The PDK used here is ASAP7 with modified .lib files: the timing, capacitance and power values were changed, while the .lef, .gds and wire RC files are unchanged. All results below are for the modified .lib, and differ from what the original PDK gives.

[config.mk]
export PLATFORM = asap7
export DESIGN_NAME = double_dabble_seq_flat
export DESIGN_NICKNAME = d
export VERILOG_FILES = /design/src/rtl/double_dabble_seq_if.sv /design/src/rtl/double_dabble_seq.sv /design/src/flat_wrapper.sv
export SDC_FILE = /design/constraint.sdc
export NUM_CORES = 1
export LEC_CHECK = 0
export BUFFER_PORTS_ARGS = -buffer_cell BUFx4_ASAP7_75t_R
export CORE_ASPECT_RATIO = 0.8
export CORE_UTILIZATION = 30
export CORNER = WC
export CTS_BUF_LIST = BUFx4_ASAP7_75t_R BUFx8_ASAP7_75t_R BUFx16f_ASAP7_75t_R
export DETAILED_ROUTE_END_ITERATION = 8
export PLACE_DENSITY_LB_ADDON = 0.12
export SYNTH_ARGS = -nofsm -noshare
export SYNTH_HDL_FRONTEND = slang
export SYNTH_SLANG_ARGS = --single-unit
export WC_NLDM_LIB_FILES = /design/modified/asap7sc7p5t_AO_RVT_SS_nldm_211120.lib /design/modified/asap7sc7p5t_INVBUF_RVT_SS_nldm_220122.lib /design/modified/asap7sc7p5t_OA_RVT_SS_nldm_211120.lib /design/modified/asap7sc7p5t_SIMPLE_RVT_SS_nldm_211120.lib /design/modified/asap7sc7p5t_SEQ_RVT_SS_nldm_220123.lib
[constraint.sdc]
# times in ps, capacitances in fF
create_clock -name clk -period 580 [get_ports clk]
set_input_delay 0 -clock clk [delete_from_list [all_inputs] [get_ports clk]]
set_output_delay 0 -clock clk [all_outputs]
set_load 0.5 [all_outputs]
[src/rtl/double_dabble_seq_if.sv]
// Request/result bundle for the sequential binary-to-BCD converter.
// The master drives start/bin and the slave (converter) returns busy/done/bcd.
interface double_dabble_seq_if #(
    parameter int WIDTH  = 8,
    parameter int DIGITS = 3
);
    logic                  start;
    logic [WIDTH-1:0]      bin;
    logic                  busy;
    logic                  done;
    logic [4*DIGITS-1:0]   bcd;
    logic [7:0]            bcd_lo;

    modport master (
        output start, bin,
        input  busy, done, bcd, bcd_lo
    );

    modport slave (
        input  start, bin,
        output busy, done, bcd, bcd_lo
    );
endinterface

[src/rtl/double_dabble_seq.sv]
// Sequential binary-to-BCD converter (shift-and-add-3), one shift per clock.
// A start taken in IDLE runs WIDTH adjust+shift iterations; the final scratch
// value lands in bcd together with a one-cycle done pulse.
module double_dabble_seq #(
    parameter int WIDTH  = 8,
    parameter int DIGITS = 3
) (
    input  logic               clk,
    input  logic               rst_n,
    double_dabble_seq_if.slave dd
);

    localparam int CW = $clog2(WIDTH + 1);
    localparam int BW = 4 * DIGITS;

    function automatic longint unsigned pow10(input int unsigned n);
        longint unsigned p;
        p = 64'd1;
        for (int unsigned i = 0; i < n; i++) begin
            p = p * 64'd10;
        end
        return p;
    endfunction

    localparam longint unsigned MAX_BIN = (64'd1 << WIDTH) - 64'd1;

    // Too few digits for the largest operand would silently truncate results.
    if (pow10(DIGITS) <= MAX_BIN) begin : g_digits_check
        $error("double_dabble_seq: DIGITS too small for WIDTH");
    end

    typedef enum logic {
        IDLE,
        CONV
    } state_t;

    state_t           state_q, state_d;
    logic [WIDTH-1:0] bin_sr_q, bin_sr_d;
    logic [BW-1:0]    scratch_q, scratch_d;
    logic [CW-1:0]    count_q, count_d;
    logic             busy_q, busy_d;
    logic             done_q, done_d;
    logic [BW-1:0]    bcd_q, bcd_d;
    logic [BW-1:0]    adjusted;

    // Next-state: accept in IDLE, otherwise adjust digits then shift once.
    always_comb begin
        state_d   = state_q;
        bin_sr_d  = bin_sr_q;
        scratch_d = scratch_q;
        count_d   = count_q;
        busy_d    = busy_q;
        done_d    = 1'b0;
        bcd_d     = bcd_q;
        adjusted  = scratch_q;
        case (state_q)
            IDLE: begin
                if (dd.start) begin
                    bin_sr_d  = dd.bin;
                    scratch_d = '0;
                    count_d   = CW'(WIDTH);
                    busy_d    = 1'b1;
                    state_d   = CONV;
                end
            end
            CONV: begin
                for (int unsigned i = 0; i < DIGITS; i++) begin
                    if (scratch_q[4*i +: 4] >= 4'd5) begin
                        adjusted[4*i +: 4] = scratch_q[4*i +: 4] + 4'd3;
                    end
                end
                // The adjusted scratch's top bit always drops out: a digit
                // never exceeds 9 after the final shift, so nothing is lost.
                {scratch_d, bin_sr_d} = {adjusted[BW-2:0], bin_sr_q, 1'b0};
                count_d = count_q - CW'(1);
                if (count_q == CW'(1)) begin
                    bcd_d   = scratch_d;
                    done_d  = 1'b1;
                    busy_d  = 1'b0;
                    state_d = IDLE;
                end
            end
            default: state_d = IDLE;
        endcase
    end

    // State and registered outputs; asynchronous clear aborts any conversion.
    always_ff @(posedge clk or negedge rst_n) begin
        if (!rst_n) begin
            state_q   <= IDLE;
            bin_sr_q  <= '0;
            scratch_q <= '0;
            count_q   <= '0;
            busy_q    <= 1'b0;
            done_q    <= 1'b0;
            bcd_q     <= '0;
        end else begin
            state_q   <= state_d;
            bin_sr_q  <= bin_sr_d;
            scratch_q <= scratch_d;
            count_q   <= count_d;
            busy_q    <= busy_d;
            done_q    <= done_d;
            bcd_q     <= bcd_d;
        end
    end

    assign dd.busy   = busy_q;
    assign dd.done   = done_q;
    assign dd.bcd    = bcd_q;
    assign dd.bcd_lo = bcd_q[7:0];

endmodule
[src/flat_wrapper.sv]
// flat-port wrapper written by rule: the top's interface ports become plain ports
module double_dabble_seq_flat 
#(
    parameter int WIDTH  = 8,
    parameter int DIGITS = 3
)
  (clk, rst_n, dd_start, dd_bin, dd_busy, dd_done, dd_bcd, dd_bcd_lo);
  double_dabble_seq_if #(.WIDTH(WIDTH), .DIGITS(DIGITS)) dd_i ();
  input  logic clk;
  input  logic rst_n;
  input wire logic [$bits(dd_i.start)-1:0] dd_start;
  input wire logic [$bits(dd_i.bin)-1:0] dd_bin;
  output wire logic [$bits(dd_i.busy)-1:0] dd_busy;
  output wire logic [$bits(dd_i.done)-1:0] dd_done;
  output wire logic [$bits(dd_i.bcd)-1:0] dd_bcd;
  output wire logic [$bits(dd_i.bcd_lo)-1:0] dd_bcd_lo;
  assign dd_i.start = dd_start;
  assign dd_i.bin = dd_bin;
  assign dd_busy = dd_i.busy;
  assign dd_done = dd_i.done;
  assign dd_bcd = dd_i.bcd;
  assign dd_bcd_lo = dd_i.bcd_lo;
  double_dabble_seq #(.WIDTH(WIDTH), .DIGITS(DIGITS)) u_core (.clk(clk), .rst_n(rst_n), .dd(dd_i));
endmodule
[asap7_excerpts/config.mk]
# Some lines of asap7/config.mk
# The design's config.mk overrides what is set with ?=.
export DONT_USE_CELLS          = *x1p*_ASAP7* *xp*_ASAP7*
export DONT_USE_CELLS          += SDF* ICG*
export IO_PLACER_H             ?= M4
export IO_PLACER_V             ?= M5
export MIN_ROUTING_LAYER       ?= M2
export MIN_CLK_ROUTING_LAYER   ?= M4
export MAX_ROUTING_LAYER       ?= M7
[asap7_excerpts/tech.lef]
# Some lines of asap7/lef/asap7_tech_1x_201209.lef
LAYER M1
  TYPE ROUTING ;
  DIRECTION VERTICAL ;
  PITCH 0.036 ;
  WIDTH 0.018 ;
END M1
LAYER M2
  TYPE ROUTING ;
  DIRECTION HORIZONTAL ;
  WIDTH 0.018 ;
  PITCH 0.045 0.036 ;
END M2
LAYER M3
  TYPE ROUTING ;
  DIRECTION VERTICAL ;
  PITCH 0.036 ;
  WIDTH 0.018 ;
END M3
LAYER M4
  TYPE ROUTING ;
  DIRECTION HORIZONTAL ;
  PITCH 0.048 ;
  WIDTH 0.024 ;
END M4
LAYER M5
  TYPE ROUTING ;
  DIRECTION VERTICAL ;
  PITCH 0.048 ;
  WIDTH 0.024 ;
END M5
LAYER M6
  TYPE ROUTING ;
  DIRECTION HORIZONTAL ;
  PITCH 0.064 ;
  WIDTH 0.032 ;
END M6
LAYER M7
  TYPE ROUTING ;
  DIRECTION VERTICAL ;
  PITCH 0.064 ;
  WIDTH 0.032 ;
  TYPE ROUTING ;
  DIRECTION VERTICAL ;
END M7
# Some lines of asap7/lef/asap7sc7p5t_28_R_1x_220121a.lef
SITE asap7sc7p5t
  CLASS CORE ;
  SIZE 0.054 BY 0.270 ;
END asap7sc7p5t
[asap7_excerpts/setRC.tcl]
# Some lines of asap7/setRC.tcl
# Resistance in kohm and capacitance in fF, per um of wire. Final timing uses extracted values instead.
set_layer_rc -layer M2 -resistance 4.62311E-02 -capacitance 1.84542E-01
set_layer_rc -layer M3 -resistance 3.63251E-02 -capacitance 1.53955E-01
set_layer_rc -layer M4 -resistance 2.03083E-02 -capacitance 1.89434E-01
set_layer_rc -layer M5 -resistance 1.93005E-02 -capacitance 1.71593E-01
set_layer_rc -layer M6 -resistance 1.18619E-02 -capacitance 1.76146E-01
set_layer_rc -layer M7 -resistance 1.25311E-02 -capacitance 1.47030E-01
set_wire_rc -signal -resistance 3.23151E-02 -capacitance 1.73323E-01
set_wire_rc -clock -resistance 5.13971E-02 -capacitance 1.44549E-01
[asap7_excerpts/modified/cells.lib]
/* modified .lib (not the original values) */
/* Excerpt of the modified library that the flow read. It holds, for a selection of cell families,
   the type with the most instances after synthesis (run 1). It also covers part of the worst setup
   path after synthesis (run 1). Some of that path's arcs have their delay table, with only the
   index points near the path's slews and loads. Of an arc's conditions, only those that set its
   delay on the path are kept. The other tables are samples, cut to their first index points. All
   files have the units and conditions of the first. Other cells, attributes and tables are omitted.
   */
/* /design/modified/asap7sc7p5t_AO_RVT_SS_nldm_211120.lib (modified) */
library (asap7sc7p5t_AO_RVT_SS_nldm_211120) {
  delay_model : table_lookup;
  capacitive_load_unit (1,ff);
  leakage_power_unit : "1pW";
  time_unit : "1ps";
  voltage_unit : "1V";
  nom_voltage : 0.63;
  lu_table_template (delay_template_7x7_x1) {
    variable_1 : input_net_transition;
    variable_2 : total_output_net_capacitance;
  }
  power_lut_template (power_template_7x7_x1) {
    variable_1 : input_transition_time;
    variable_2 : total_output_net_capacitance;
  }
  cell (AOI21x1_ASAP7_75t_R) {
    area : 0.11664;
    leakage_power () {
      value : 1772.59;
    }
    pin (Y) {
      direction : output;
      function : "(!A1 * !B) + (!A2 * !B)";
      timing () {
        related_pin : "B";
        timing_sense : negative_unate;
        timing_type : combinational;
        when : "(A1 * !A2)";
        cell_rise (delay_template_7x7_x1) {
          index_1 ("10, 20, 40");
          index_2 ("0.36, 0.72");
          values ( \
            "15.4375, 18.1339", \
            "18.773, 21.4271", \
            "23.5514, 27.0544" \
          );
        }
      }
      internal_power () {
        related_pin : "B";
        when : "(!A1 * !A2)";
        rise_power (power_template_7x7_x1) {
          index_1 ("5, 10, 20");
          index_2 ("0.36, 0.72, 1.44");
          values ( \
            "0.234763, 0.237638, 0.240434", \
            "0.230717, 0.232241, 0.236198", \
            "0.226048, 0.227549, 0.229297" \
          );
        }
      }
    }
    pin (A1) {
      direction : input;
      capacitance : 1.27652;
      rise_capacitance : 1.2658;
      fall_capacitance : 1.27652;
    }
    pin (A2) {
      direction : input;
      capacitance : 1.09784;
      rise_capacitance : 1.09784;
      fall_capacitance : 1.09505;
    }
    pin (B) {
      direction : input;
      capacitance : 1.32227;
      rise_capacitance : 1.32227;
      fall_capacitance : 1.31966;
    }
  }
}
/* /design/modified/asap7sc7p5t_INVBUF_RVT_SS_nldm_220122.lib (modified) */
library (asap7sc7p5t_INVBUF_RVT_SS_nldm_211120) {
  lu_table_template (delay_template_7x7_x1) {
    variable_1 : input_net_transition;
    variable_2 : total_output_net_capacitance;
  }
  cell (BUFx2_ASAP7_75t_R) {
    area : 0.0729;
    leakage_power () {
      value : 1376.71;
    }
    pin (Y) {
      direction : output;
      function : "A";
    }
    pin (A) {
      direction : input;
      capacitance : 0.55715;
      rise_capacitance : 0.55715;
      fall_capacitance : 0.557013;
    }
  }
  cell (BUFx6f_ASAP7_75t_R) {
    area : 0.1458;
    pin (Y) {
      direction : output;
      function : "A";
      timing () {
        related_pin : "A";
        timing_sense : positive_unate;
        timing_type : combinational;
        cell_fall (delay_template_7x7_x1) {
          index_1 ("20, 40, 80");
          index_2 ("2.88, 5.76, 11.52");
          values ( \
            "27.944, 31.2267, 36.703", \
            "34.6181, 37.9233, 43.3708", \
            "44.4461, 47.9998, 53.7723" \
          );
        }
      }
    }
    pin (A) {
      direction : input;
      capacitance : 1.23116;
      rise_capacitance : 1.23116;
      fall_capacitance : 1.22982;
    }
  }
  cell (INVx1_ASAP7_75t_R) {
    area : 0.04374;
    leakage_power () {
      value : 643.514;
    }
    pin (Y) {
      direction : output;
      function : "!A";
      timing () {
        related_pin : "A";
        timing_sense : negative_unate;
        timing_type : combinational;
        cell_rise (delay_template_7x7_x1) {
          index_1 ("5, 10");
          index_2 ("0.72, 1.44");
          values ( \
            "9.93603, 14.6233", \
            "11.7055, 16.4251" \
          );
        }
      }
    }
    pin (A) {
      direction : input;
      capacitance : 0.682944;
      rise_capacitance : 0.682944;
      fall_capacitance : 0.682172;
    }
  }
}
/* /design/modified/asap7sc7p5t_OA_RVT_SS_nldm_211120.lib (modified) */
library (asap7sc7p5t_OA_RVT_SS_nldm_211120) {
  lu_table_template (delay_template_7x7_x1) {
    variable_1 : input_net_transition;
    variable_2 : total_output_net_capacitance;
  }
  cell (OA211x2_ASAP7_75t_R) {
    area : 0.11664;
    leakage_power () {
      value : 3209.95;
    }
    pin (Y) {
      direction : output;
      function : "(A1 * B * C) + (A2 * B * C)";
      timing () {
        related_pin : "A1";
        timing_sense : positive_unate;
        timing_type : combinational;
        cell_rise (delay_template_7x7_x1) {
          index_1 ("5, 10, 20");
          index_2 ("1.44, 2.88");
          values ( \
            "45.4007, 53.2301", \
            "47.0657, 54.8759", \
            "50.6192, 58.4522" \
          );
        }
      }
    }
    pin (A1) {
      direction : input;
      capacitance : 0.434417;
      rise_capacitance : 0.432052;
      fall_capacitance : 0.434417;
    }
    pin (A2) {
      direction : input;
      capacitance : 0.462147;
      rise_capacitance : 0.462147;
      fall_capacitance : 0.461715;
    }
    pin (B) {
      direction : input;
      capacitance : 0.350344;
      rise_capacitance : 0.350344;
      fall_capacitance : 0.345538;
    }
    pin (C) {
      direction : input;
      capacitance : 0.36015;
      rise_capacitance : 0.36015;
      fall_capacitance : 0.353538;
    }
  }
}
/* /design/modified/asap7sc7p5t_SIMPLE_RVT_SS_nldm_211120.lib (modified) */
library (asap7sc7p5t_SIMPLE_RVT_SS_nldm_211120) {
  lu_table_template (delay_template_7x7_x1) {
    variable_1 : input_net_transition;
    variable_2 : total_output_net_capacitance;
  }
  power_lut_template (power_template_7x7_x1) {
    variable_1 : input_transition_time;
    variable_2 : total_output_net_capacitance;
  }
  cell (AND2x2_ASAP7_75t_R) {
    area : 0.08748;
    leakage_power () {
      value : 2710.15;
    }
    pin (Y) {
      direction : output;
      function : "(A * B)";
    }
    pin (A) {
      direction : input;
      capacitance : 0.451971;
      rise_capacitance : 0.451971;
      fall_capacitance : 0.441526;
    }
    pin (B) {
      direction : input;
      capacitance : 0.495292;
      rise_capacitance : 0.494787;
      fall_capacitance : 0.495292;
    }
  }
  cell (AND2x4_ASAP7_75t_R) {
    area : 0.1458;
    pin (Y) {
      direction : output;
      function : "(A * B)";
      timing () {
        related_pin : "B";
        timing_sense : positive_unate;
        timing_type : combinational;
        cell_fall (delay_template_7x7_x1) {
          index_1 ("20, 40, 80");
          index_2 ("2.88, 5.76");
          values ( \
            "40.5243, 46.3018", \
            "49.3691, 54.9931", \
            "62.9153, 69.0454" \
          );
        }
      }
    }
    pin (A) {
      direction : input;
      capacitance : 0.962341;
      rise_capacitance : 0.962341;
      fall_capacitance : 0.942599;
    }
    pin (B) {
      direction : input;
      capacitance : 0.924022;
      rise_capacitance : 0.923477;
      fall_capacitance : 0.924022;
    }
  }
  cell (NAND2x1_ASAP7_75t_R) {
    area : 0.08748;
    leakage_power () {
      value : 1213.68;
    }
    pin (Y) {
      direction : output;
      function : "(!A) + (!B)";
      timing () {
        related_pin : "A";
        timing_sense : negative_unate;
        timing_type : combinational;
        cell_rise (delay_template_7x7_x1) {
          index_1 ("5, 10");
          index_2 ("0.72, 1.44, 2.88");
          values ( \
            "20.0779, 26.4444, 38.909", \
            "22.2834, 28.7045, 41.2208" \
          );
        }
      }
      internal_power () {
        related_pin : "B";
        rise_power (power_template_7x7_x1) {
          index_1 ("5, 10");
          index_2 ("0.72, 1.44, 2.88");
          values ( \
            "0.241541, 0.249096, 0.254592", \
            "0.231621, 0.241081, 0.247633" \
          );
        }
      }
    }
    pin (A) {
      direction : input;
      capacitance : 1.23012;
      rise_capacitance : 1.23012;
      fall_capacitance : 1.18692;
    }
    pin (B) {
      direction : input;
      capacitance : 1.22951;
      rise_capacitance : 1.22939;
      fall_capacitance : 1.22951;
    }
  }
  cell (OR3x1_ASAP7_75t_R) {
    area : 0.08748;
    leakage_power () {
      value : 1261.83;
    }
    pin (Y) {
      direction : output;
      function : "(A) + (B) + (C)";
    }
    pin (A) {
      direction : input;
      capacitance : 0.549179;
      rise_capacitance : 0.549179;
      fall_capacitance : 0.548439;
    }
    pin (B) {
      direction : input;
      capacitance : 0.510903;
      rise_capacitance : 0.504309;
      fall_capacitance : 0.510903;
    }
    pin (C) {
      direction : input;
      capacitance : 0.511424;
      rise_capacitance : 0.50249;
      fall_capacitance : 0.511424;
    }
  }
  cell (OR5x2_ASAP7_75t_R) {
    area : 0.13122;
    pin (Y) {
      direction : output;
      function : "(A) + (B) + (C) + (D) + (E)";
      timing () {
        related_pin : "A";
        timing_sense : positive_unate;
        timing_type : combinational;
        cell_fall (delay_template_7x7_x1) {
          index_1 ("40, 80, 160");
          index_2 ("2.88, 5.76");
          values ( \
            "113.226, 129.258", \
            "125.429, 141.345", \
            "148.219, 164.464" \
          );
        }
      }
    }
    pin (A) {
      direction : input;
      capacitance : 0.482378;
      rise_capacitance : 0.482378;
      fall_capacitance : 0.475361;
    }
    pin (B) {
      direction : input;
      capacitance : 0.432073;
      rise_capacitance : 0.428502;
      fall_capacitance : 0.432073;
    }
    pin (C) {
      direction : input;
      capacitance : 0.430421;
      rise_capacitance : 0.424835;
      fall_capacitance : 0.430421;
    }
    pin (D) {
      direction : input;
      capacitance : 0.432765;
      rise_capacitance : 0.425255;
      fall_capacitance : 0.432765;
    }
    pin (E) {
      direction : input;
      capacitance : 0.470521;
      rise_capacitance : 0.460639;
      fall_capacitance : 0.470521;
    }
  }
  cell (TIEHIx1_ASAP7_75t_R) {
    area : 0.04374;
    leakage_power () {
      value : 1.47836;
    }
    pin (H) {
      direction : output;
      function : "1";
    }
  }
  cell (XNOR2x2_ASAP7_75t_R) {
    area : 0.16038;
    leakage_power () {
      value : 2558.37;
    }
    pin (Y) {
      direction : output;
      function : "(A * B) + (!A * !B)";
      timing () {
        related_pin : "A";
        timing_sense : positive_unate;
        timing_type : combinational;
        when : "B";
        cell_rise (delay_template_7x7_x1) {
          index_1 ("5, 10, 20");
          index_2 ("1.44, 2.88, 5.76");
          values ( \
            "40.6046, 48.0982, 61.0459", \
            "42.2898, 49.786, 62.7349", \
            "45.611, 53.0935, 66.0464" \
          );
        }
      }
    }
    pin (A) {
      direction : input;
      capacitance : 1.27209;
      rise_capacitance : 1.27094;
      fall_capacitance : 1.27209;
    }
    pin (B) {
      direction : input;
      capacitance : 1.2109;
      rise_capacitance : 1.2109;
      fall_capacitance : 1.09084;
    }
  }
}
/* /design/modified/asap7sc7p5t_SEQ_RVT_SS_nldm_220123.lib (modified) */
library (asap7sc7p5t_SEQ_RVT_SS_nldm_220123) {
  lu_table_template (delay_template_7x7) {
    variable_1 : input_net_transition;
    variable_2 : total_output_net_capacitance;
  }
  power_lut_template (passive_power_template_7x1) {
    variable_1 : input_transition_time;
  }
  cell (DFFASRHQNx1_ASAP7_75t_R) {
    area : 0.37908;
    leakage_power () {
      value : 3323.64;
    }
    pin (QN) {
      direction : output;
      function : "IQN";
      timing () {
        related_pin : "CLK";
        timing_sense : non_unate;
        timing_type : rising_edge;
        cell_fall (delay_template_7x7) {
          index_1 ("5, 10");
          index_2 ("1.44, 2.88, 5.76, 11.52");
          values ( \
            "109.432, 126.751, 151.822, 191.674", \
            "111.693, 129.015, 154.069, 193.965" \
          );
        }
      }
    }
    pin (CLK) {
      direction : input;
      capacitance : 0.494739;
      rise_capacitance : 0.494739;
      fall_capacitance : 0.494071;
      internal_power () {
        when : "(!D * !RESETN * !SETN * !QN)";
        rise_power (passive_power_template_7x1) {
          index_1 ("5, 10, 20");
          values ( \
            "0.312034, 0.309723, 0.306063" \
          );
        }
      }
    }
    pin (D) {
      direction : input;
      capacitance : 0.601705;
      rise_capacitance : 0.601705;
      fall_capacitance : 0.59473;
    }
    pin (RESETN) {
      direction : input;
      capacitance : 0.802588;
      rise_capacitance : 0.802588;
      fall_capacitance : 0.799215;
    }
    pin (SETN) {
      direction : input;
      capacitance : 1.17011;
      rise_capacitance : 1.17011;
      fall_capacitance : 1.16953;
    }
    ff (IQN,IQNN) {
      clear : "!SETN";
      clocked_on : "CLK";
      next_state : "!D";
      preset : "!RESETN";
    }
  }
}
# results with the modified .lib
Use of the excerpt's cells after synthesis (run 1)
{ "synth_cells_by_type": {"columns": ["cell_type", "n", "area_um2"], "rows": [
  ["DFFASRHQNx1", 39, 14.784],
  ["INVx1", 26, 1.137],
  ["NAND2x1", 20, 1.750],
  ["AOI21x1", 15, 1.750],
  ["BUFx2", 14, 1.021],
  ["OA211x2", 13, 1.516],
  ["AND2x2", 9, 0.787],
  ["OR3x1", 8, 0.700],
  ["AND2x4", 4, 0.583],
  ["XNOR2x2", 2, 0.321],
  ["BUFx6f", 1, 0.146],
  ["OR5x2", 1, 0.131],
  ["TIEHIx1", 1, 0.044],
  ["other types (12)", 46, 4.913],
  ["total", 199, 29.583]
]} }

Slew, load and delay along the worst setup path after synthesis (run 1)
No wires, ideal clock.
{ "synth_launch": {"path_type": "reg-to-reg", "launch_clock_arrival_ps": 0.0} }
{ "synth_arcs": {"columns": ["cell_type", "pins", "edges", "input_slew_ps", "fanout", "output_load_fF", "cell_delay_ps", "out_arrival_ps"], "rows": [
  ["DFFASRHQNx1", "CLK to QN", "rise to fall", 0.0, 7, 4.65, 139.9, 139.9],
  ["OR5x2", "A to Y", "fall to fall", 93.5, 5, 4.70, 139.4, 279.3],
  ["BUFx6f", "A to Y", "fall to fall", 65.6, 10, 8.25, 46.8, 326.1],
  ["AND2x4", "B to Y", "fall to fall", 22.3, 1, 1.32, 38.4, 364.5],
  ["AOI21x1", "B to Y", "fall to rise", 15.9, 1, 0.60, 19.2, 383.7]
]} }
{ "synth_path_end": {"t_arrival_ps": 383.7, "required_ps": 534.3, "setup_slack_ps": 150.6} }

# results with the modified .lib
==> run_results.csv, run 1 <==
group,metric,value,unit
critical_path,reg2regPathDepth,5,
sta,setup_viol,0,
sta,report.final.hold_viol_count,0,
placement,dp_cells,321,
cells_and_area,area_growth,24.1,%
power,combPwrFrac,44.8,%
cts,cts_setup_buffers,0,
placement,postPlaceCellArea,35.2,um2
cts,clk_path_buf_depth,2,
logic_synthesis,syn_area_per_cell,0.149,um2
power,power_frac_seq,45.3,%
sta,layout_setup_ws,74.8,ps
die,core.rowCount,32,
power,p_clk_share,9.9,%
placement,place_ws,79.7,ps
die,die_h,10.9,um
drt,ant_nets,0,
drt,firstDrtPassIters,2,
cts,clock-sinks,39,
drt,vias,1946,
critical_path,r2r_setup_slack,75,ps
critical_path,cp-start-kind,"register",
power,swShare,31.9,%
logic_synthesis,ys_top_cells_by_count,"DFFASRHQNx1 (39), INVx1 (26), NAND2x1 (20), AOI21x1 (15), BUFx2 (14)",
global_route,grt_pass1_wl,874,um
critical_path,crit_end,"u_core.count_q[1]",
drt,routed_wl,524,um
logic_synthesis,synth.most_common_cell,"DFFASRHQNx1",
die,dieWidth,13.1,um
sta,fin_crit_sh,87.1,%
logic_synthesis,syn-cell-area,29.6,um2
drt,wire_per_inst,1.55,um
drt,drc,0,
critical_path,cp.required,645,ps
cts,cts_made_buffers,5,
power,internal_power,0.269,mW
logic_synthesis,synth_warnings,1,
logic_synthesis,ys_ff_latch,39,
worst_hold_path,hold_class,"primary input to register",
cells_and_area,fin_cells,337,
logic_synthesis,synth_top_area_share,50.0,%
logic_synthesis,yosys.cell_types.count,25,
power,power_switching,0.126,mW
sta,whs,2.95,ps
global_route,overflow,0,
sta,tightest_slew,172,ps
drt,vias_per_cell,5.77,
global_route,grt_max_degree,40,
job,cap_violations,0,
cts,htreeDepth,2,
sta,rsz0062_at_grt,"no",
critical_path,path_max_fanout,29,
die,design.core.area,95.6,um2
cts,hold_buffers,7,
sta,skew,4.91,ps
logic_synthesis,synth_ff_type,"DFFASRHQNx1",
sta,max_freq,1.98,GHz
logic_synthesis,synth-seq-area-share,50.0,%
power,power,0.395,mW
logic_synthesis,ys_async_sr_fraction,100,%
power,peakVddDrop,3.05,mV
placement,io_buffers,32,
die,start_util,30.9,%
sta,slew_headroom,46.1,%
cells_and_area,fin_util,38.4,%
cells_and_area,diodes,0,
placement,gp_congestion,0.512,
critical_path,r2r_start,"u_core.state_q",
global_route,grt_usage,4.75,%
die,die-area,143,um2
sta,slew_viol_final,0,
cts,cts.clk_slew.worst_paths,37,ps
critical_path,setup.worst_path.end_class,"register",
status,status,"finished clean",
cts,cts_root_buffer,"BUFx4",
power,p_leak,328,nW
drt,drtIter0Drc,81,
critical_path,reg2reg_to,"u_core.count_q[1]",
worst_hold_path,hp-start,"dd_bin[1]",
die,io_pins,33,
critical_path,path_class,"register to register",
logic_synthesis,ys_top_cells_by_area,"DFFASRHQNx1 (50%), NAND2x1 (5.9%), AOI21x1 (5.9%), OA211x2 (5.1%), AO21x1 (3.8%)",
placement,dp.final_hpwl,377,um
cts,worstSkewPairLatency,80,ps
cells_and_area,fin_nets,283,
sta,min_period,505,ps
logic_synthesis,synthCells,199,
power,power_density,10800,nW/um2
sta,setup-tns-final,0,ps
critical_path,arrival,570,ps
logic_synthesis,yosys.area.top_type,"DFFASRHQNx1",
global_route,grt_pass1_vias,1839,
critical_path,cp-startpoint,"u_core.state_q",
cells_and_area,drive_gt1_share,35.2,%
cts,cts_tree,"done",
cells_and_area,final_cell_area,36.7,um2
[critical path: stages, from the launching register on]
cell	delay [ps]
DFFASRHQNx1	119
BUFx2	91
NAND2x1	116
BUFx2	82
OA21x2	54
OAI22x1	23
[worst min-delay path by stage]
| stage | end | slack [ps] | cells past startpoint |
|---|---|---|---|
| after CTS | u_core.bin_sr_q[3] | 1 | 4 |
| after detailed placement | u_core.dd.done | 32 | 1 |
| after floorplan | u_core.bin_sr_q[0] | -34 | 0 |
| final | u_core.bin_sr_q[1] | 3 | 4 |
| after global placement | u_core.dd.done | 33 | 1 |
| after global routing | u_core.bin_sr_q[2] | 0.3 | 4 |
[final cells by class]
type	instances	area (um2)
fill	502	58.9
sequential	39	14.8
inverter	29	1.34
multi-input combinational	112	11.8
tap	64	1.87
clock inverter	2	0.131
clock buffer	6	0.685
tie	39	1.71
timing repair buffer	46	4.39
[power by group through the flow]
stage / clock [mW] / combinational, mW / sequential [mW]
floorplan: 0 / 0.141 / 0.181
finish: 0.0393 / 0.177 / 0.179
global route: 0.0422 / 0.187 / 0.181
detailed placement: 0 / 0.178 / 0.182
global placement: 0 / 0.178 / 0.182
CTS: 0.0404 / 0.179 / 0.179
[cells in the final DEF (no fill, tap or decap), drive strengths merged]
cell type,count
INV,31
NAND2,20
OAI22,7
NAND3,1
DFFASRHQN,39
OR3,8
OA21,7
AO21,16
AND2,13
AO32,2
OA211,13
OR5,1
XNOR2,2
AND3,4
OAI21,3
BUF,52
TIEHI,39
AOI21,15
[state kept, by name, indices dropped and copies added, names as in the netlist]
name and flops:
u_core.bin_sr_q 8, u_core.state_q 1, u_core.dd.bcd 12, u_core.count_q 4, u_core.dd.done 1, u_core.scratch_q 12
u_core.dd.busy 1
[logic make-up (layout without fill, tap and decap cells)]
| family | after synthesis | count (layout) | share of synthesized area, % |
|---|---|---|---|
| AO/OA/AOI/OAI | 63 | 63 | 23.8 |
| AND/OR/NAND/NOR | 47 | 47 | 15.1 |
| buffers and inverters | 47 | 83 | 9.96 |
| flip-flops | 39 | 39 | 50.0 |
| XOR/XNOR | 2 | 2 | 1.08 |
| other | 1 | 39 | 0.148 |
[routing by layer]
| metal | global-route usage [%] | wire [um] |
|---|---|---|
| M7 | 0 | 0 |
| M6 | 0 | 0 |
| M5 | 1.42 | 13 |
| M4 | 2.03 | 42 |
| M3 | 8.43 | 231 |
| M2 | 11.6 | 236 |
No activity file was read; power rests on OpenSTA's default activity.
==> run 2, diff against run 1 <==
Settings changed: BUFFER_PORTS_ARGS -buffer_cell BUFx4_ASAP7_75t_R to -buffer_cell BUFx3_ASAP7_75t_R, GPL_TIMING_DRIVEN set to 1.
Clock period 580 ps to 450 ps, I/O delays scaled along.
# results with the modified .lib
==> run 2 against run 1 <==
- hold slack improved by 4.6 ps
- maximum frequency rose by 16%
- global-route usage rose by 0.091 points
- combinational power rose by 33%
- first-iteration DRC count fell by 58%
- register-to-register slack got worse by 60 ps
- critical path depth did not move
- critical path type unchanged
==> run_results.csv, run 2 (same netlist as run 1, synthesis figures left out) <==
group,metric,value,unit
cells_and_area,area_growth,26.1,%
global_route,grt_usage,4.84,%
power,power_density,13500,nW/um2
drt,drc,0,
worst_hold_path,hold_class,"primary input to register",
placement,io_buffers,32,
sta,min_period,436,ps
cts,htreeDepth,2,
global_route,grt_pass1_wl,887,um
die,io_pins,33,
job,cap_violations,0,
cts,cts.clk_slew.worst_paths,34,ps
sta,skew,4.59,ps
drt,vias_per_cell,5.71,
status,status,"finished clean",
critical_path,path_max_fanout,6,
sta,slew_headroom,62.4,%
sta,slew_viol_final,0,
drt,drtIter0Drc,34,
die,die_h,10.9,um
critical_path,crit_chain,"INVx1, OR5x2, BUFx2, AND2x2, AOI21x1",
sta,rsz0062_at_grt,"no",
sta,tightest_slew,120,ps
critical_path,critPathBufInv,2,
placement,dp_cells,330,
power,peakVddDrop,5.02,mV
critical_path,slowest_stage,"OR5x2",
power,p_leak,334,nW
cts,clk_path_buf_depth,2,
critical_path,cpLargestDelayFamily,"simple AND/OR/NAND/NOR gates",
critical_path,arrival,480,ps
sta,setup-tns-final,0,ps
die,design.core.area,95.6,um2
sta,setup_viol,0,
drt,vias,2005,
global_route,overflow,0,
placement,dp.final_hpwl,390,um
cells_and_area,diodes,0,
sta,whs,7.60,ps
drt,wire_per_inst,1.53,um
placement,gp_congestion,0.510,
drt,m2_length,248,um
cells_and_area,fillCellCount,507,
drt,firstDrtPassIters,3,
drt,route.m3.wl,234,um
sta,fin_crit_sh,96.8,%
die,dieWidth,13.1,um
die,core.rowCount,32,
cts,worstSkewPairLatency,78,ps
sta,max_freq,2.30,GHz
die,die-area,143,um2
cts,cts_made_buffers,5,
critical_path,setup.worst_path.end_class,"register",
cells_and_area,final_cell_mix,"DFFASRHQNx1 (39), TIEHIx1 (39), BUFx3 (33), BUFx2 (27), INVx1 (26)",
critical_path,path_class,"register to register",
die,start_util,30.9,%
cts,cts_tree,"done",
critical_path,cp.required,495,ps
drt,ant_nets,0,
cts,clock-sinks,39,
critical_path,max_stage_delay,129,ps
drt,route.m4.wl,39,um
global_route,grt_max_degree,40,
cells_and_area,drive_gt1_share,38.3,%
cells_and_area,fin_nets,299,
cells_and_area,fin_cells,351,
drt,routed_wl,537,um
sta,report.final.hold_viol_count,0,
global_route,grt_pass1_vias,1855,
critical_path,cp-start-kind,"register",
cts,cts_root_buffer,"BUFx4",
-- run 2: cell count changes in the layout (fill, tap and decap cells not counted) --
cell / delta
BUFx3: +33
BUFx4: -31
BUFx2: +14
BUFx6f: +1
BUFx8: -1
INVx2: -1
INVx3: -1
-- run 2: timing repair --
item / 4_1_cts / 5_1_grt
hold buffers: 14 / 1
setup buffers: 0 / 0
endpoints found under the hold margin: 48 / 1
-- run 2: report_power, final --
group / internal [mW] / switching (mW) / total [mW]
logic: 0.131 / 0.104 / 0.235
registers: 0.195 / 0.0311 / 0.226
clock network: 0.0174 / 0.0266 / 0.0440
-- run 2: through the flow --
| step | instance area, um2 | util, % | setup WS, ps | power, mW |
|---|---|---|---|---|
| final | 37.3 | 39.0 | 14.4 | 0.505 |
| after global routing | 37.3 | 39.0 | 0.224 | 0.527 |
| after CTS | 37.2 | 38.9 | 12.9 | 0.510 |
| after detailed placement | 35.5 | 37.1 | 14.8 | 0.466 |
| after global placement | 35.5 | 37.1 | 18.0 | 0.467 |
| after floorplan | 31.2 | - | 20.6 | 0.414 |
-- run 2: cell type report --
cell class,instances,area (um2),share of cell area [%]
Sequential cell,39,14.8,39.6
Multi-Input combinational cell,112,11.8,31.7
Timing Repair Buffer,62,5.18,13.9
Tap cell,64,1.87,5.00
Tie cell,39,1.71,4.57
Inverter,29,1.34,3.60
Clock buffer,6,0.612,1.64
-- run 2: worst paths after layout --
path | cells past startpoint | slack [ps] | endpoint | start
setup / recovery | 5 | 14 | u_core.dd.bcd[10] | u_core.count_q[2]
hold / removal | 5 | 8 | u_core.bin_sr_q[7] | dd_bin[7]
setup reg to reg | 5 | 14 | u_core.dd.bcd[10] | u_core.count_q[2]
hold reg to reg | 1 | 101 | u_core.bin_sr_q[3] | u_core.bin_sr_q[2]
max in group asynchronous | 6 | 384 | u_core.scratch_q[6] | rst_n
min in group asynchronous | 6 | 23 | u_core.dd.done | rst_n
-- run 2: worst register-to-register path: cells and delay by family (launching register included) --
kind	cells	stage delay, ps
buffers and inverters	2	82
AO/OA/AOI/OAI	1	21
AND/OR/NAND/NOR	2	178
flip-flops	1	121
-- run 2: per-layer routing --
metal,up-vias,global-route usage [%],share of wire (%)
M7,-,0,0
M5,0,1.40,2.8
M6,0,0,0
M1,788,-,-
M4,23,2.29,7.3
M2,1124,12.1,46
M3,70,8.26,44
==> run 3, diff against run 2 <==
Settings changed: CORE_MARGIN set to 2, GPL_TIMING_DRIVEN 1 to unset, REMOVE_ABC_BUFFERS set to 1.
# results with the modified .lib
==> run 3 against run 2 <==
- combinational power rose by 2%
- first-iteration DRC count fell by 21%
- routed wire length grew 6.5%
- flip-flop and latch count stayed put
- global-route usage is 1.2 points lower
- critical path type unchanged
- largest cell class unchanged
==> run_results.csv, run 3 (same netlist as run 1, synthesis figures left out) <==
group,metric,value,unit
die,design.core.area,95.2,um2
sta,slew_headroom,62.3,%
cts,clock-sinks,39,
power,peakVddDrop,4.12,mV
drt,ant_nets,0,
placement,place_ws,8.05,ps
job,cap_violations,0,
critical_path,cpLargestDelayFamily,"simple AND/OR/NAND/NOR gates",
cells_and_area,fin_nets,301,
status,status,"finished clean",
critical_path,reg2regPathDepth,5,
drt,wire_per_inst,1.62,um
die,die_h,12.9,um
worst_hold_path,hp-start,"dd_bin[7]",
drt,firstDrtPassIters,2,
placement,dp.final_hpwl,410,um
placement,gp_congestion,0.524,
power,p_leak,336,nW
sta,skew,4.32,ps
die,dieWidth,15.1,um
die,die-area,195,um2
critical_path,reg2reg_to,"u_core.dd.bcd[6]",
cells_and_area,drive_gt1_share,38.8,%
sta,min_period,428,ps
cells_and_area,fillCellCount,507,
global_route,overflow,0,
die,start_util,31.1,%
die,io_pins,33,
drt,vias_per_cell,5.64,
cells_and_area,final_cell_mix,"DFFASRHQNx1 (39), TIEHIx1 (39), BUFx3 (35), BUFx2 (27), INVx1 (26)",
sta,slew_viol_final,0,
cts,cts_root_buffer,"BUFx4",
cts,worstSkewPairLatency,78,ps
cts,cts_tree,"done",
power,power,0.508,mW
critical_path,max_stage_delay,132,ps
worst_hold_path,min_to,"u_core.bin_sr_q[7]",
critical_path,r2r_setup_slack,22,ps
global_route,grt_pass1_vias,1903,
drt,routed_wl,572,um
global_route,grt_max_degree,40,
sta,max_freq,2.34,GHz
critical_path,crit_chain,"INVx1, OR5x2, BUFx3, AND2x2, AOI21x1",
cts,cts.clk_slew.worst_paths,34,ps
critical_path,r2r_start,"u_core.count_q[3]",
sta,tightest_slew,121,ps
placement,io_buffers,32,
critical_path,path_class,"register to register",
drt,vias,1990,
sta,rsz0062_at_grt,"no",
sta,report.final.hold_viol_count,0,
critical_path,cp-start-kind,"register",
cells_and_area,diodes,0,
power,power_density,13600,nW/um2
cts,clk_path_buf_depth,2,
worst_hold_path,hold_class,"primary input to register",
critical_path,arrival,474,ps
critical_path,slowest_stage,"OR5x2",
critical_path,path_max_fanout,9,
cts,cts_made_buffers,5,
sta,setup_viol,0,
critical_path,critPathBufInv,2,
sta,layout_setup_ws,22.4,ps
cts,cts_setup_buffers,0,
global_route,grt_pass1_wl,945,um
worst_hold_path,holdPathStages,5,
die,core.rowCount,32,
sta,fin_crit_sh,95.0,%
drt,drtIter0Drc,27,
critical_path,cp.required,496,ps
drt,drc,0,
global_route,grt_usage,3.66,%
cts,htreeDepth,2,
sta,whs,9.51,ps
critical_path,setup.worst_path.end_class,"register",
cells_and_area,area_growth,26.7,%
-- run 3: cell type report --
class / count / area (um2) / area share [%]
multi-input combinational: 112 / 11.8 / 31.5
clock buffer: 6 / 0.612 / 1.63
inverter: 29 / 1.34 / 3.58
sequential: 39 / 14.8 / 39.5
timing repair buffer: 64 / 5.35 / 14.3
tie: 39 / 1.71 / 4.55
tap: 64 / 1.87 / 4.98
-- run 3: layer usage --
layer | vias to the layer above | global-route usage [%] | routed length [um]
M4 | 14 | 1.63 | 38
M5 | 0 | 0.792 | 7
M3 | 72 | 6.37 | 244
M6 | 0 | 0 | 0
M1 | 792 | - | -
M7 | - | 0 | 0
M2 | 1112 | 9.12 | 282
-- run 3: timing repair --
item | 4_1_cts | 5_1_grt
hold buffers | 15 | 0
setup endpoints to repair | 0 | 3
hold endpoints to repair | 48 | 0
-- run 3: worst max-delay path by stage --
stage | from | to | cells past startpoint | slack [ps]
after floorplan | u_core.state_q | u_core.dd.bcd[3] | 4 | -205
after global placement | u_core.count_q[3] | u_core.dd.bcd[6] | 5 | 12
after detailed placement | u_core.count_q[3] | u_core.dd.bcd[6] | 5 | 8
after CTS | u_core.count_q[3] | u_core.dd.bcd[6] | 5 | 5
after global routing | u_core.state_q | u_core.scratch_q[7] | 5 | 5
final | u_core.count_q[3] | u_core.dd.bcd[6] | 5 | 22
-- run 3: report_power, final --
| group | leakage, nW | switching, mW | total (mW) | internal [mW] |
|---|---|---|---|---|
| clock network | 7.23 | 0.0266 | 0.0440 | 0.0174 |
| logic | 254 | 0.106 | 0.239 | 0.133 |
| registers | 75.5 | 0.0297 | 0.225 | 0.195 |
| total | 336 | 0.163 | 0.508 | 0.345 |
-- run 3: worst reg2reg max path: cells and delay by family (launching register included) --
family	cells	stage delay, ps
AND/OR/NAND/NOR	2	185
flip-flops	1	110
buffers and inverters	2	79
AO/OA/AOI/OAI	1	21
-- run 3: stage by stage --
stage | instances | setup TNS [ps] | util (%) | cell area [um2]
after global routing | 353 | 0 | 39.4 | 37.5
after global placement | 332 | 0 | 37.5 | 35.6
after detailed placement | 332 | 0 | 37.5 | 35.6
after floorplan | 219 | -4450 | - | 29.6
final | 353 | 0 | 39.4 | 37.5
after CTS | 353 | 0 | 39.4 | 37.5
